==> src/rtl/uart_pkg.sv <==
// Shared types and constants for the UART transmit path: arbiter sequencer
// states, transmitter bit-engine states and default sizing.
package uart_pkg;

    localparam int UART_DATA_W       = 8;
    localparam int DEFAULT_MAX_BURST = 16;

    typedef enum logic [2:0] {
        IDLE,
        LOAD,
        START,
        WAIT_DONE,
        NEXT
    } arb_state_t;

    typedef enum logic [1:0] {
        TX_IDLE,
        TX_START_BIT,
        TX_DATA_BITS,
        TX_STOP_BIT
    } tx_state_t;

    // Burst counter increment that sticks at the limit instead of wrapping.
    function automatic logic [7:0] sat_inc(input logic [7:0] cnt, input logic [7:0] limit);
        return (cnt >= limit) ? cnt : cnt + 8'd1;
    endfunction

endpackage

==> src/rtl/uart_tx_arbiter_if.sv <==
// Requester byte handshake plus transmitter load/done strobes and grant status,
// bundled so the arbiter and its environment share one port list.
interface uart_tx_arbiter_if
    import uart_pkg::*;
#(
    parameter int NUM_REQ = 4,
    parameter int DATA_W  = UART_DATA_W
);
    localparam int ID_W = $clog2(NUM_REQ);

    logic [NUM_REQ-1:0]        req_valid;
    logic [NUM_REQ*DATA_W-1:0] req_data;
    logic [NUM_REQ-1:0]        req_last;
    logic [NUM_REQ-1:0]        req_ready;
    logic                      tx_start;
    logic [DATA_W-1:0]         tx_data;
    logic                      tx_done;
    logic                      grant_active;
    logic [ID_W-1:0]           grant_id;

    modport slave (
        input  req_valid, req_data, req_last, tx_done,
        output req_ready, tx_start, tx_data, grant_active, grant_id
    );

    modport master (
        output req_valid, req_data, req_last, tx_done,
        input  req_ready, tx_start, tx_data, grant_active, grant_id
    );

endinterface

==> src/rtl/rr_pick.sv <==
// Combinational round-robin search: first valid index strictly after
// last_grant_i, wrapping, with last_grant_i itself checked last.
module rr_pick #(
    parameter int NUM_REQ = 4
) (
    input  logic [NUM_REQ-1:0]         valid_i,
    input  logic [$clog2(NUM_REQ)-1:0] last_grant_i,
    output logic [$clog2(NUM_REQ)-1:0] winner_o,
    output logic                       any_valid_o
);
    localparam int ID_W = $clog2(NUM_REQ);

    logic [ID_W-1:0] idx;

    // NOTE: every output gets a default before the loop so no path leaves them
    // unassigned, which would otherwise infer latches.
    always_comb begin
        winner_o    = '0;
        any_valid_o = 1'b0;
        idx         = '0;
        // Walk from the farthest offset down so the nearest valid wins last.
        for (int off = NUM_REQ; off >= 1; off--) begin
            idx = ID_W'((int'(last_grant_i) + off) % NUM_REQ);
            if (valid_i[idx]) begin
                winner_o    = idx;
                any_valid_o = 1'b1;
            end
        end
    end

endmodule

==> src/rtl/uart_tx_arbiter.sv <==
// Shares one UART byte transmitter between NUM_REQ requesters: round-robin
// grant, per-byte load/start/wait sequencing, burst-limited ownership.
module uart_tx_arbiter
    import uart_pkg::*;
#(
    parameter int NUM_REQ   = 4,
    parameter int DATA_W    = UART_DATA_W,
    parameter int MAX_BURST = DEFAULT_MAX_BURST
) (
    input logic              clk,
    input logic              rst,
    uart_tx_arbiter_if.slave bus
);
    localparam int         ID_W        = $clog2(NUM_REQ);
    localparam logic [7:0] BURST_LIMIT = 8'(MAX_BURST);

    arb_state_t         state_q;
    logic [ID_W-1:0]    grant_id_q;
    logic [ID_W-1:0]    last_grant_q;
    logic               grant_active_q;
    logic [NUM_REQ-1:0] req_ready_q;
    logic               tx_start_q;
    logic [DATA_W-1:0]  tx_data_q;
    logic               last_q;
    logic [7:0]         burst_cnt_q;

    logic [ID_W-1:0]    pick_id;
    logic               any_valid;
    logic               release_d;

    rr_pick #(
        .NUM_REQ(NUM_REQ)
    ) u_rr_pick (
        .valid_i     (bus.req_valid),
        .last_grant_i(last_grant_q),
        .winner_o    (pick_id),
        .any_valid_o (any_valid)
    );

    // Ownership ends on the last byte, at the burst cap, or when the owner goes quiet.
    assign release_d = last_q || (burst_cnt_q == BURST_LIMIT) || !bus.req_valid[grant_id_q];

    // NOTE: all state and outputs are registers updated with non-blocking
    // assignments; strobes default low each cycle and are raised on state entry.
    always_ff @(posedge clk) begin
        if (rst) begin
            state_q        <= IDLE;
            grant_id_q     <= '0;
            last_grant_q   <= ID_W'(NUM_REQ - 1);
            grant_active_q <= 1'b0;
            req_ready_q    <= '0;
            tx_start_q     <= 1'b0;
            tx_data_q      <= '0;
            last_q         <= 1'b0;
            burst_cnt_q    <= '0;
        end else begin
            req_ready_q <= '0;
            tx_start_q  <= 1'b0;
            case (state_q)
                IDLE: begin
                    if (any_valid) begin
                        grant_id_q     <= pick_id;
                        grant_active_q <= 1'b1;
                        burst_cnt_q    <= '0;
                        req_ready_q    <= NUM_REQ'(1) << pick_id;
                        state_q        <= LOAD;
                    end
                end
                LOAD: begin
                    tx_data_q  <= bus.req_data[int'(grant_id_q) * DATA_W +: DATA_W];
                    last_q     <= bus.req_last[grant_id_q];
                    tx_start_q <= 1'b1;
                    state_q    <= START;
                end
                START: begin
                    state_q <= WAIT_DONE;
                end
                WAIT_DONE: begin
                    if (bus.tx_done) begin
                        burst_cnt_q <= sat_inc(burst_cnt_q, BURST_LIMIT);
                        state_q     <= NEXT;
                    end
                end
                NEXT: begin
                    if (release_d) begin
                        last_grant_q   <= grant_id_q;
                        grant_active_q <= 1'b0;
                        state_q        <= IDLE;
                    end else begin
                        req_ready_q <= NUM_REQ'(1) << grant_id_q;
                        state_q     <= LOAD;
                    end
                end
                default: begin
                    state_q <= IDLE;
                end
            endcase
        end
    end

    assign bus.req_ready    = req_ready_q;
    assign bus.tx_start     = tx_start_q;
    assign bus.tx_data      = tx_data_q;
    assign bus.grant_active = grant_active_q;
    assign bus.grant_id     = grant_id_q;

endmodule

==> src/flat_wrapper.sv <==
// flat-port wrapper written by rule: the top's interface ports become plain ports
module uart_tx_arbiter_flat import uart_pkg::*;
#(
    parameter int NUM_REQ   = 4,
    parameter int DATA_W    = UART_DATA_W,
    parameter int MAX_BURST = DEFAULT_MAX_BURST
)
  (clk, rst, bus_req_valid, bus_req_data, bus_req_last, bus_tx_done, bus_req_ready, bus_tx_start, bus_tx_data, bus_grant_active, bus_grant_id);
  uart_tx_arbiter_if #(.NUM_REQ(NUM_REQ), .DATA_W(DATA_W)) bus_i ();
  input logic clk;
  input logic rst;
  input wire logic [$bits(bus_i.req_valid)-1:0] bus_req_valid;
  input wire logic [$bits(bus_i.req_data)-1:0] bus_req_data;
  input wire logic [$bits(bus_i.req_last)-1:0] bus_req_last;
  input wire logic [$bits(bus_i.tx_done)-1:0] bus_tx_done;
  output wire logic [$bits(bus_i.req_ready)-1:0] bus_req_ready;
  output wire logic [$bits(bus_i.tx_start)-1:0] bus_tx_start;
  output wire logic [$bits(bus_i.tx_data)-1:0] bus_tx_data;
  output wire logic [$bits(bus_i.grant_active)-1:0] bus_grant_active;
  output wire logic [$bits(bus_i.grant_id)-1:0] bus_grant_id;
  assign bus_i.req_valid = bus_req_valid;
  assign bus_i.req_data = bus_req_data;
  assign bus_i.req_last = bus_req_last;
  assign bus_i.tx_done = bus_tx_done;
  assign bus_req_ready = bus_i.req_ready;
  assign bus_tx_start = bus_i.tx_start;
  assign bus_tx_data = bus_i.tx_data;
  assign bus_grant_active = bus_i.grant_active;
  assign bus_grant_id = bus_i.grant_id;
  uart_tx_arbiter #(.NUM_REQ(NUM_REQ), .DATA_W(DATA_W), .MAX_BURST(MAX_BURST)) u_core (.clk(clk), .rst(rst), .bus(bus_i));
endmodule
==> config.mk <==
export PLATFORM = ihp-sg13g2
export DESIGN_NAME = uart_tx_arbiter_flat
export DESIGN_NICKNAME = d
export VERILOG_FILES = /design/src/rtl/uart_pkg.sv /design/src/rtl/uart_tx_arbiter_if.sv /design/src/rtl/rr_pick.sv /design/src/rtl/uart_tx_arbiter.sv /design/src/flat_wrapper.sv
export SDC_FILE = /design/constraint.sdc
export NUM_CORES = 1
export LEC_CHECK = 0
export CORE_ASPECT_RATIO = 1.25
export CORE_UTILIZATION = 25
export CTS_BUF_LIST = sg13g2_buf_8 sg13g2_buf_16
export DETAILED_ROUTE_END_ITERATION = 16
export DONT_BUFFER_PORTS = 1
export PLACE_DENSITY = 0.43
export SYNTH_ARGS = -nofsm -noshare
export SYNTH_HDL_FRONTEND = slang
export SYNTH_SLANG_ARGS = --single-unit
==> constraint.sdc <==
create_clock -name clk -period 1.6 [get_ports clk]
set_clock_uncertainty 0.15 [all_clocks]
set_input_delay 0.32 -clock clk [delete_from_list [all_inputs] [get_ports clk]]
set_output_delay 0.32 -clock clk [all_outputs]
set_load 0.02 [all_outputs]
==> summary.md, run 1 <==
| Metric | Value |
|---|---|
| Status | finished, final reports clean |
| Post-Syn Area | 3250 µm² |
| Number of DRC violations after detailed-routing iteration 0 | 41 |
| Largest net degree at the start of global routing | 24 |
| Clock Tree Buf Depth | 2 |
| Share of final-layout standard cells stronger than drive strength 1 | 7.86% |
| Count of boundary I/O pins | 59 |
| Routability cong. | 0.505 |
| Die Height | 162 µm |
| Vias in the first global route | 1472 |
| Number of failing hold endpoints at the final stage | 0 |
| Post-synth cell types | 29 |
| Area of the core | 12600 µm² |
| Kind of critical path | reg2reg |
| PwrDens | 587 nW/µm² |
| Total die area | 22200 µm² |
| Sort of element at the start of the critical path | flip-flop |
| Clock network fraction of total power | 29.5% |
| Resized cells post-CTS | 0 |
| Gate Count Post-Synth | 188 |
| Unrepaired setup endpoints after global routing | false |
| Largest area contributor in the netlist | sg13g2_dfrbpq_1 |
| Cell with the most instances after synthesis | sg13g2_dfrbpq_1 |
| Endpoint of the most critical register-to-register path | u_core.burst_cnt_q[0] |
| Placement row count | 33 |
| Clock tree from TritonCTS | built |
| Final critical-path setup slack | 0.243 ns |
| Clock insertion delay at the later pin of the skew report | 0.17 ns |
| Cell type of the slowest stage on the worst timing path | sg13g2_dfrbpq_1 |
| H-Tree Level Count | 3 |
| NumNets Final | 272 |
| Root buffer cell | sg13g2_buf_8 |
| Max-fanout violation count | 0 |
| Post-detailed-placement half-perimeter wirelength | 5140 µm |
| FF-to-FF setup slack | 0.24 ns |
| Cell depth of the worst hold path | 1 |
| Antenna cells | 0 |
| Post-Route WL | 6500 µm |
| Area after DPL | 3450 µm² |
| Area grow syn2layout | 13.2% |
| Overall overflow remaining after global route | 0 |
| Die X | 137 µm |
| Sequential-to-total area share from yosys stat | 45.3% |
| Number of buffers added to fix hold violations after cts | 0 |
| Wire length of the first global-routing pass | 10000 µm |
| Clock transition at the registers of the reported paths | 0.02 ns |
| Maximum fanout along the worst path | 8 |
| Mean instance size in the synthesized netlist | 17.3 µm² |
| Sinks on the clock net | 30 |
| Primary flip-flop cell chosen by synthesis mapping | sg13g2_dfrbpq_1 |
| Leakage component of the power | 570 nW |
| Worst vdd ir | 4550 µV |
| DR pass1 iterations | 4 |
| Data required, critical path | 1.46 ns |
| Transition time of the tightest slew-check pin | 0.242 ns |
| Top achievable clock speed | 737 MHz |
| Hold WC Path Type | in2reg |
| Switching portion of total power | 21.9% |
| Pre-CTS setup slack | 0.234 ns |
| Synth top cells by count | sg13g2_dfrbpq_1, sg13g2_nand2_1, sg13g2_a21oi_1 |
| Kind of cell adding the most delay to the critical path | simple AND/OR/NAND/NOR gates |
| Wire length per cell after detailed routing | 28.4 µm |
| Tap Count | 0 |
| Setup-violating endpoint count in the final report | 0 |
| Worst path buffer plus inverter count | 1 |
| Cell count of the worst reg-to-reg path | 5 |
| Part of the power in registers | 55.5% |
| Critical path data arrival time | 1.22 ns |
| Worst r2r src | u_core.state_q[0] |
| DRC violation count after routing | 0 |
| Number of synthesized register bits | 30 |
| Antenna-violating nets left | 0 |
| Worst stage delay on the critical path | 0.23 ns |
| Max-slew headroom at the worst pin | 90.4% |
| Power Internal | 1.69 mW |
| Total setup buffers inserted after CTS | 0 |
| End point of the worst hold path | u_core.bus.tx_data[4] |
| CP cell instances | nor2_1 > a22oi_1 > buf_1 > or3_2 > a221oi_1 |
| Switching power | 0.472 mW |
| YS warnings | 1 |
| Starting density of the core | 25.7% |
| Worst-case hold slack | 0.0590 ns |
| Total Routing Usage GR | 4.23% |
| DR vias/cell | 6.09 |
| Hold path start | rst |
| Reported max-cap violation count | 0 |
| Final Max Tran Viols | 0 |
| Min Clock Period, post-route | 1.36 ns |
| Area share of the largest cell type after synthesis | 45.3% |
| Crit share post-route | 84.8% |
| Initial antenna violation count | 0 |
| Crit. End Element | flip-flop |
| Cell types occupying the most area after synthesis | sg13g2_dfrbpq_1, sg13g2_mux4_1, sg13g2_nand2_1 |
| Input/output buffers | 0 |
| CTS buffer count | 9 |
| Combinational power share | 15.0% |
| Total number of vias | 1394 |
| Setup Total Neg Slack | 0 ns |
| Summed area of non-filler cells in the final layout | 3680 µm² |
through the flow:
step	cells	utilization, %	power (mW)
after floorplan	217	-	1.46
after global placement	218	27.3	1.54
after detailed placement	218	27.3	1.54
after CTS	229	29.1	2.19
after global routing	229	29.1	2.27
final	229	29.1	2.16
cells by family after synthesis:
kind of cell           synth area share, %
AOI/OAI and AO/OA                     10.4
buffers and inverters                 3.69
DFF                                   45.3
muxes                                 12.2
other                                0.223
and+or+nand+nor                       28.2
layout by cell type (no fill, tap or decap), drive strengths merged:
cell	netlist	layout
a21o	2	2
and3	1	1
nor2b	5	5
a21oi	16	16
o21ai	13	13
mux4	9	9
tiehi	1	30
nor3	6	6
nor2	11	11
mux2	3	3
nand2b	8	8
buf	11	21
nand4	1	1
nand2	21	21
or4	8	8
nand3	5	5
a221oi	2	2
or2	4	4
nand3b	1	1
and2	12	12
a22oi	2	2
or3	3	3
inv	5	7
nor4	8	8
dfrbpq	30	30
registers in the layout, indices dropped and copies added (netlist names):
signal and flops:
u_core.last_q 1, u_core.burst_cnt_q 8, u_core.bus.grant_id 2, u_core.state_q 3, u_core.bus.req_ready 4, u_core.bus.grant_active 1
u_core.last_grant_q 2, u_core.bus.tx_start 1, u_core.bus.tx_data 8
layer usage:
layer   up-vias  wire length [µm]  global-route usage (%)  share of wire (%)
Metal5        -                 0                       0                  0
Metal4        0                33                       0               0.51
Metal3        9              2690                    6.17                 41
Metal2      623              3780                    11.5                 58
Metal1      762                 -                       -                  -
power by group through the flow:
| stage | combinational [mW] | clock, mW | sequential (mW) |
|---|---|---|---|
| 2_1_floorplan | 0.276 | 0 | 1.19 |
| 3_3_place_gp | 0.329 | 0 | 1.21 |
| 3_5_place_dp | 0.328 | 0 | 1.21 |
| 4_1_cts | 0.331 | 0.659 | 1.20 |
| 5_1_grt | 0.366 | 0.694 | 1.21 |
| 6_report | 0.325 | 0.637 | 1.20 |
worst register-to-register path, delay by kind of cell (launching register included):
kind,cells,stage delay [ns]
AO/OA/AOI/OAI,2,0.29
AND/OR/NAND/NOR,2,0.39
buffers and inverters,1,0.15
flip-flops,1,0.23
worst max path at each step:
stage / start / to / depth (start not counted)
after CTS: u_core.state_q[0] / u_core.burst_cnt_q[0] / 5
final: u_core.state_q[0] / u_core.burst_cnt_q[0] / 5
after detailed placement: bus_req_valid[0] / u_core.burst_cnt_q[0] / 5
after floorplan: bus_req_valid[0] / u_core.burst_cnt_q[2] / 6
after global placement: bus_req_valid[0] / u_core.burst_cnt_q[0] / 5
after global routing: u_core.state_q[0] / u_core.burst_cnt_q[0] / 5
area by class of cell:
cell class                 instances  area, µm²
sequential                        30       1470
multi-input combinational        141       1650
tie                               30        218
inverter                           5       27.2
timing repair buffer              12       88.9
fill                             871       8960
clock inverter                     2       10.9
clock buffer                       9        212
(Power assumes the default switching activity.)
==> run 2: changes to the inputs <==
Settings changed: PLACE_DENSITY 0.43 to 0.44.
Clock period 1.6 ns to 1.2 ns, I/O delays scaled along.
==> run 2 against run 1 <==
  * Sequential share of layout area shrank 3.2 points
  * Count of clock-buffer cells in the layout is the same
  * Cell count grew 12%
  * Largest cell class unchanged
==> summary.md, run 2 (synthesis gave the netlist of run 1 again) <==
| Metric | Value |
|---|---|
| DR pass1 iterations | 4 |
| Largest net degree at the start of global routing | 16 |
| Vias in the first global route | 1515 |
| Status | finished, final reports clean |
| Tap Count | 0 |
| Placement row count | 33 |
| Sort of element at the start of the critical path | flip-flop |
| Critical path data arrival time | 1.06 ns |
| Clock insertion delay at the later pin of the skew report | 0.17 ns |
| Count of boundary I/O pins | 59 |
| Most common library cell in the layout ignoring fill and taps | sg13g2_tiehi |
| Initial antenna violation count | 0 |
| Area grow syn2layout | 23.4% |
| H-Tree Level Count | 3 |
| Crit share post-route | 98.5% |
| Setup Total Neg Slack | 0 ns |
| Antenna-violating nets left | 0 |
| Post-detailed-placement half-perimeter wirelength | 5510 µm |
| Final Max Tran Viols | 0 |
| Leakage component of the power | 550 nW |
| Clock tree from TritonCTS | built |
| Number of DRC violations after detailed-routing iteration 0 | 76 |
| Root buffer cell | sg13g2_buf_8 |
| Die X | 137 µm |
| Max-fanout violation count | 0 |
| Total die area | 22200 µm² |
| Starting density of the core | 25.7% |
| Hold WC Path Type | in2reg |
| Min Clock Period, post-route | 1.18 ns |
| PwrDens | 758 nW/µm² |
| Crit. End Element | flip-flop |
| Reported max-cap violation count | 0 |
| Worst vdd ir | 4290 µV |
| Overall overflow remaining after global route | 0 |
| Wire length of the first global-routing pass | 10700 µm |
| Input/output buffers | 0 |
| Routability cong. | 0.516 |
| Share of final-layout standard cells stronger than drive strength 1 | 14.1% |
| Number of instances in the placed design | 237 |
| Clock transition at the registers of the reported paths | 0.02 ns |
| Maximum fanout along the worst path | 5 |
| Unrepaired setup endpoints after global routing | true |
| Number of failing hold endpoints at the final stage | 0 |
| Clock Tree Buf Depth | 2 |
| Die Height | 162 µm |
| Wire length per cell after detailed routing | 28.3 µm |
| Max-slew headroom at the worst pin | 89.6% |
| Most used cells in the layout excluding fill and tap cells | sg13g2_tiehi, sg13g2_dfrbpq_1, sg13g2_buf_1 |
| Antenna cells | 0 |
| Transition time of the tightest slew-check pin | 0.262 ns |
| Post-Route WL | 7250 µm |
| Total Routing Usage GR | 4.53% |
| CTS buffer count | 9 |
| DR vias/cell | 5.88 |
| Sinks on the clock net | 30 |
| NumNets Final | 299 |
| Setup-violating endpoint count in the final report | 0 |
| Top achievable clock speed | 846 MHz |
| Layout filler cell count | 875 |
| Total number of vias | 1506 |
| Kind of critical path | reg2reg |
| Data required, critical path | 1.08 ns |
| DRC violation count after routing | 0 |
| Area of the core | 12600 µm² |
| Non-filler instance count after layout | 256 |
==> run 2: cell count changes in the layout (fill, tap and decap cells not counted), sizes merged <==
cell / before / now
dlygate4sd3: 0 / 1
buf: 21 / 47
==> run 2: metal layers <==
metal	vias to the layer above	share of wire (%)	wire length (µm)	track usage (%)
Metal1	818	-	-	-
Metal2	676	61	4430	13.1
Metal3	12	37	2710	6.05
Metal4	0	1.5	107	0
Metal5	-	0	0	0
==> run 2: worst paths after layout <==
path / from / depth (start not counted) / endpoint / slack, ns
worst max-delay path: u_core.state_q[0] / 5 / u_core.bus.req_ready[0] / 0.02
worst min-delay path: rst / 2 / u_core.state_q[0] / 0.07
worst max register to register: u_core.state_q[0] / 5 / u_core.bus.req_ready[0] / 0.02
worst min register to register: u_core.burst_cnt_q[7] / 1 / u_core.burst_cnt_q[7] / 0.15
==> run 2: power by group <==
group | switching [mW] | internal, mW
clock | 0.302 | 0.553
combinational | 0.290 | 0.309
sequential | 0.0885 | 1.49
total | 0.681 | 2.36
==> run 2: area by class of cell <==
cell class	count	area, µm²	area share (%)
multi-input cells	141	1670	41.7
flip-flops and latches	30	1480	36.8
repair buffers	39	392	9.78
tie cells	30	218	5.43
clock buffers	9	212	5.30
inverters	5	27.2	0.679
clock inverters	2	10.9	0.272
==> run 2: stage by stage <==
step	power (mW)	hold WS [ns]	utilization (%)	area (µm²)	setup slack [ns]
floorplan	1.95	0.112	-	3460	0.00120
global placement	2.13	0.134	28.9	3650	-0.0343
detailed placement	2.14	0.141	28.9	3650	-0.0432
CTS	3.01	0.0744	30.9	3900	0.00225
global route	3.19	0.0687	31.7	4010	-0.0388
finish	3.04	0.0707	31.7	4010	0.0180
==> run 2: worst max-delay path: stages (launching register included) <==
cell and delay [ns]:
sg13g2_dfrbpq_2 0.20, sg13g2_buf_8 0.08, sg13g2_or2_1 0.13, sg13g2_or4_1 0.18
sg13g2_or4_2 0.24, sg13g2_o21ai_1 0.06
==> run 2: what timing repair did <==
item / CTS / global route
setup buffers: 0 / 6
hold buffers: 1 / 0
endpoints found under the setup margin: 2 / 26
hold endpoints to repair: 15 / 0
gates resized for setup: 1 / 12
pin swaps: 0 / 11
==> run 3: changes to the inputs <==
==> constraint.sdc (replaced) <==
create_clock -name clk -period 1.2 [get_ports clk]
set_clock_uncertainty 0.15 [all_clocks]
set_input_delay 0.12 -clock clk [delete_from_list [all_inputs] [get_ports clk]]
set_output_delay 0.12 -clock clk [all_outputs]
set_load 0.02 [all_outputs]
==> run 3 against run 2 <==
  * Worst setup slack improved by 0.017 ns
  * Routed wire length decreased by 0.69%
  * Core utilization increased by 0.33 points
  * Via count decreased by 0.93%
  * Count of clock-buffer cells in the layout unchanged
  * Register-to-register slack improved by 0.02 ns
  * Die area unchanged
  * Global-route usage about the same
  * Power decreased by 0.86%
  * Sequential power about the same
  * Sequential share of layout area decreased by 0.38 points
  * Flip-flop and latch count unchanged
==> summary.md, run 3 (synthesis gave the netlist of run 1 again) <==
| Metric | Value |
|---|---|
| Antenna-violating nets left | 0 |
| Post-detailed-placement half-perimeter wirelength | 5610 µm |
| Hold path start | rst |
| Data required, critical path | 1.09 ns |
| Unrepaired setup endpoints after global routing | true |
| Final critical-path setup slack | 0.0346 ns |
| Cell depth of the worst hold path | 3 |
| Maximum fanout along the worst path | 6 |
| Largest net degree at the start of global routing | 16 |
| Final Util | 32.1% |
| Critical Path Source | u_core.burst_cnt_q[3] |
| Worst-case hold slack | 0.00961 ns |
| FF-to-FF setup slack | 0.03 ns |
| Total power | 3.01 mW |
| Clock network fraction of total power | 28.0% |
| Cell type of the slowest stage on the worst timing path | sg13g2_or4_1 |
| Top achievable clock speed | 858 MHz |
| Die X | 137 µm |
| Max-fanout violation count | 0 |
| Clock Tree Buf Depth | 2 |
| Die Height | 162 µm |
| Uppermost metal layer occupied by signal nets | Metal4 |
| Total number of vias | 1492 |
| Min Clock Period, post-route | 1.17 ns |
| DR pass1 iterations | 4 |
| Power Internal | 2.34 mW |
| Endpoint of the most critical register-to-register path | u_core.bus.req_ready[3] |
| Crit share post-route | 97.1% |
| Reported max-cap violation count | 0 |
| Final Max Tran Viols | 0 |
| Share of final-layout standard cells stronger than drive strength 1 | 15.0% |
| CP cell instances | or4_1 > nor4_2 > buf_2 > or4_2 > o21ai_1 |
| Part of the power in registers | 52.4% |
| NumNets Final | 303 |
| Worst stage delay on the critical path | 0.22 ns |
| Switching portion of total power | 22.2% |
| Worst r2r src | u_core.burst_cnt_q[3] |
| Kind of critical path | reg2reg |
| DRC violation count after routing | 0 |
| H-Tree Level Count | 3 |
| Area after DPL | 3650 µm² |
| Max-slew headroom at the worst pin | 89.6% |
| Clock insertion delay at the later pin of the skew report | 0.17 ns |
| Number of failing hold endpoints at the final stage | 0 |
| Routability cong. | 0.514 |
| Cell count of the worst reg-to-reg path | 5 |
| Starting density of the core | 25.7% |
| DR vias/cell | 5.74 |
| Summed area of non-filler cells in the final layout | 4050 µm² |
| Combinational power share | 19.6% |
| Total Routing Usage GR | 4.49% |
| Worst vdd ir | 6830 µV |
| Total die area | 22200 µm² |
| End point of the worst hold path | u_core.state_q[2] |
| Switching power | 0.670 mW |
| Most used cells in the layout excluding fill and tap cells | sg13g2_tiehi, sg13g2_buf_1, sg13g2_dfrbpq_1 |
| Area grow syn2layout | 24.7% |
| Wire length on Metal2 | 4510 µm |
| Post-Route WL | 7200 µm |
| Area of the core | 12600 µm² |
| Clock transition at the registers of the reported paths | 0.03 ns |
| Input/output buffers | 0 |
| Worst path buffer plus inverter count | 1 |
| Metal3 wire length | 2640 µm |
| Sort of element at the start of the critical path | flip-flop |
| Transition time of the tightest slew-check pin | 0.261 ns |
| Number of instances in the placed design | 239 |
| Count of boundary I/O pins | 59 |
| Clock tree from TritonCTS | built |
| Most common library cell in the layout ignoring fill and taps | sg13g2_tiehi |
| Hold WC Path Type | in2reg |
| Initial antenna violation count | 0 |
| Sinks on the clock net | 30 |
| DR WL Metal4 | 53 µm |
| Root buffer cell | sg13g2_buf_8 |
| Leakage component of the power | 553 nW |
| Antenna cells | 0 |
| Pre-CTS setup slack | -0.0435 ns |
| Tap Count | 0 |
| Overall overflow remaining after global route | 0 |
| Setup-violating endpoint count in the final report | 0 |
| Status | finished, final reports clean |
| Crit. End Element | flip-flop |
| Critical path data arrival time | 1.05 ns |
| Vias in the first global route | 1542 |
| Placement row count | 33 |
| Number of DRC violations after detailed-routing iteration 0 | 55 |
| PwrDens | 744 nW/µm² |
| Non-filler instance count after layout | 260 |
| Wire length per cell after detailed routing | 27.7 µm |
| Wire length of the first global-routing pass | 10700 µm |
| CTS buffer count | 9 |
| Setup Total Neg Slack | 0 ns |
| Kind of cell adding the most delay to the critical path | simple AND/OR/NAND/NOR gates |
==> run 3: final cells by class <==
cell class	instances	area, µm²
inverter	5	27.2
fill	851	8580
timing repair buffer	43	406
clock inverter	2	10.9
multi-input combinational	141	1700
tie	30	218
sequential	30	1480
clock buffer	9	212
==> run 3: power by group through the flow <==
| stage | clock, mW | sequential (mW) | combinational, mW |
|---|---|---|---|
| floorplan | 0 | 1.58 | 0.369 |
| global placement | 0 | 1.59 | 0.541 |
| detailed placement | 0 | 1.59 | 0.541 |
| CTS | 0.865 | 1.58 | 0.564 |
| global route | 0.912 | 1.59 | 0.659 |
| finish | 0.844 | 1.58 | 0.591 |
==> run 3: metal layers <==
layer	global-route usage, %	vias up
Metal2	12.9	642
Metal3	6.05	17
Metal5	0	-
Metal4	0	0
Metal1	-	833
==> run 3: what timing repair did <==
item | 4_1_cts | 5_1_grt
endpoints found under the setup margin | 4 | 19
hold endpoints to repair | 16 | 0
pin swaps | 1 | 12
setup buffers | 2 | 4
gates resized for setup | 2 | 16
hold buffers | 3 | 0
==> run 3: worst max-delay path by stage <==
stage                               to  slack [ns]  depth (start not counted)
2_1_floorplan  u_core.bus.req_ready[2]       0.001                          6
3_3_place_gp     u_core.bus.tx_data[2]       -0.02                          5
3_5_place_dp     u_core.bus.tx_data[2]       -0.04                          5
4_1_cts         u_core.last_grant_q[1]        0.01                          6
5_1_grt        u_core.bus.req_ready[1]       -0.03                          5
6_report       u_core.bus.req_ready[3]        0.03                          5
==> run 3: worst register-to-register path, stage delays in order (launching register included) <==
cell             delay (ns)
sg13g2_dfrbpq_1        0.18
sg13g2_or4_1           0.22
sg13g2_nor4_2          0.20
sg13g2_buf_2           0.15
sg13g2_or4_2           0.10
sg13g2_o21ai_1         0.04
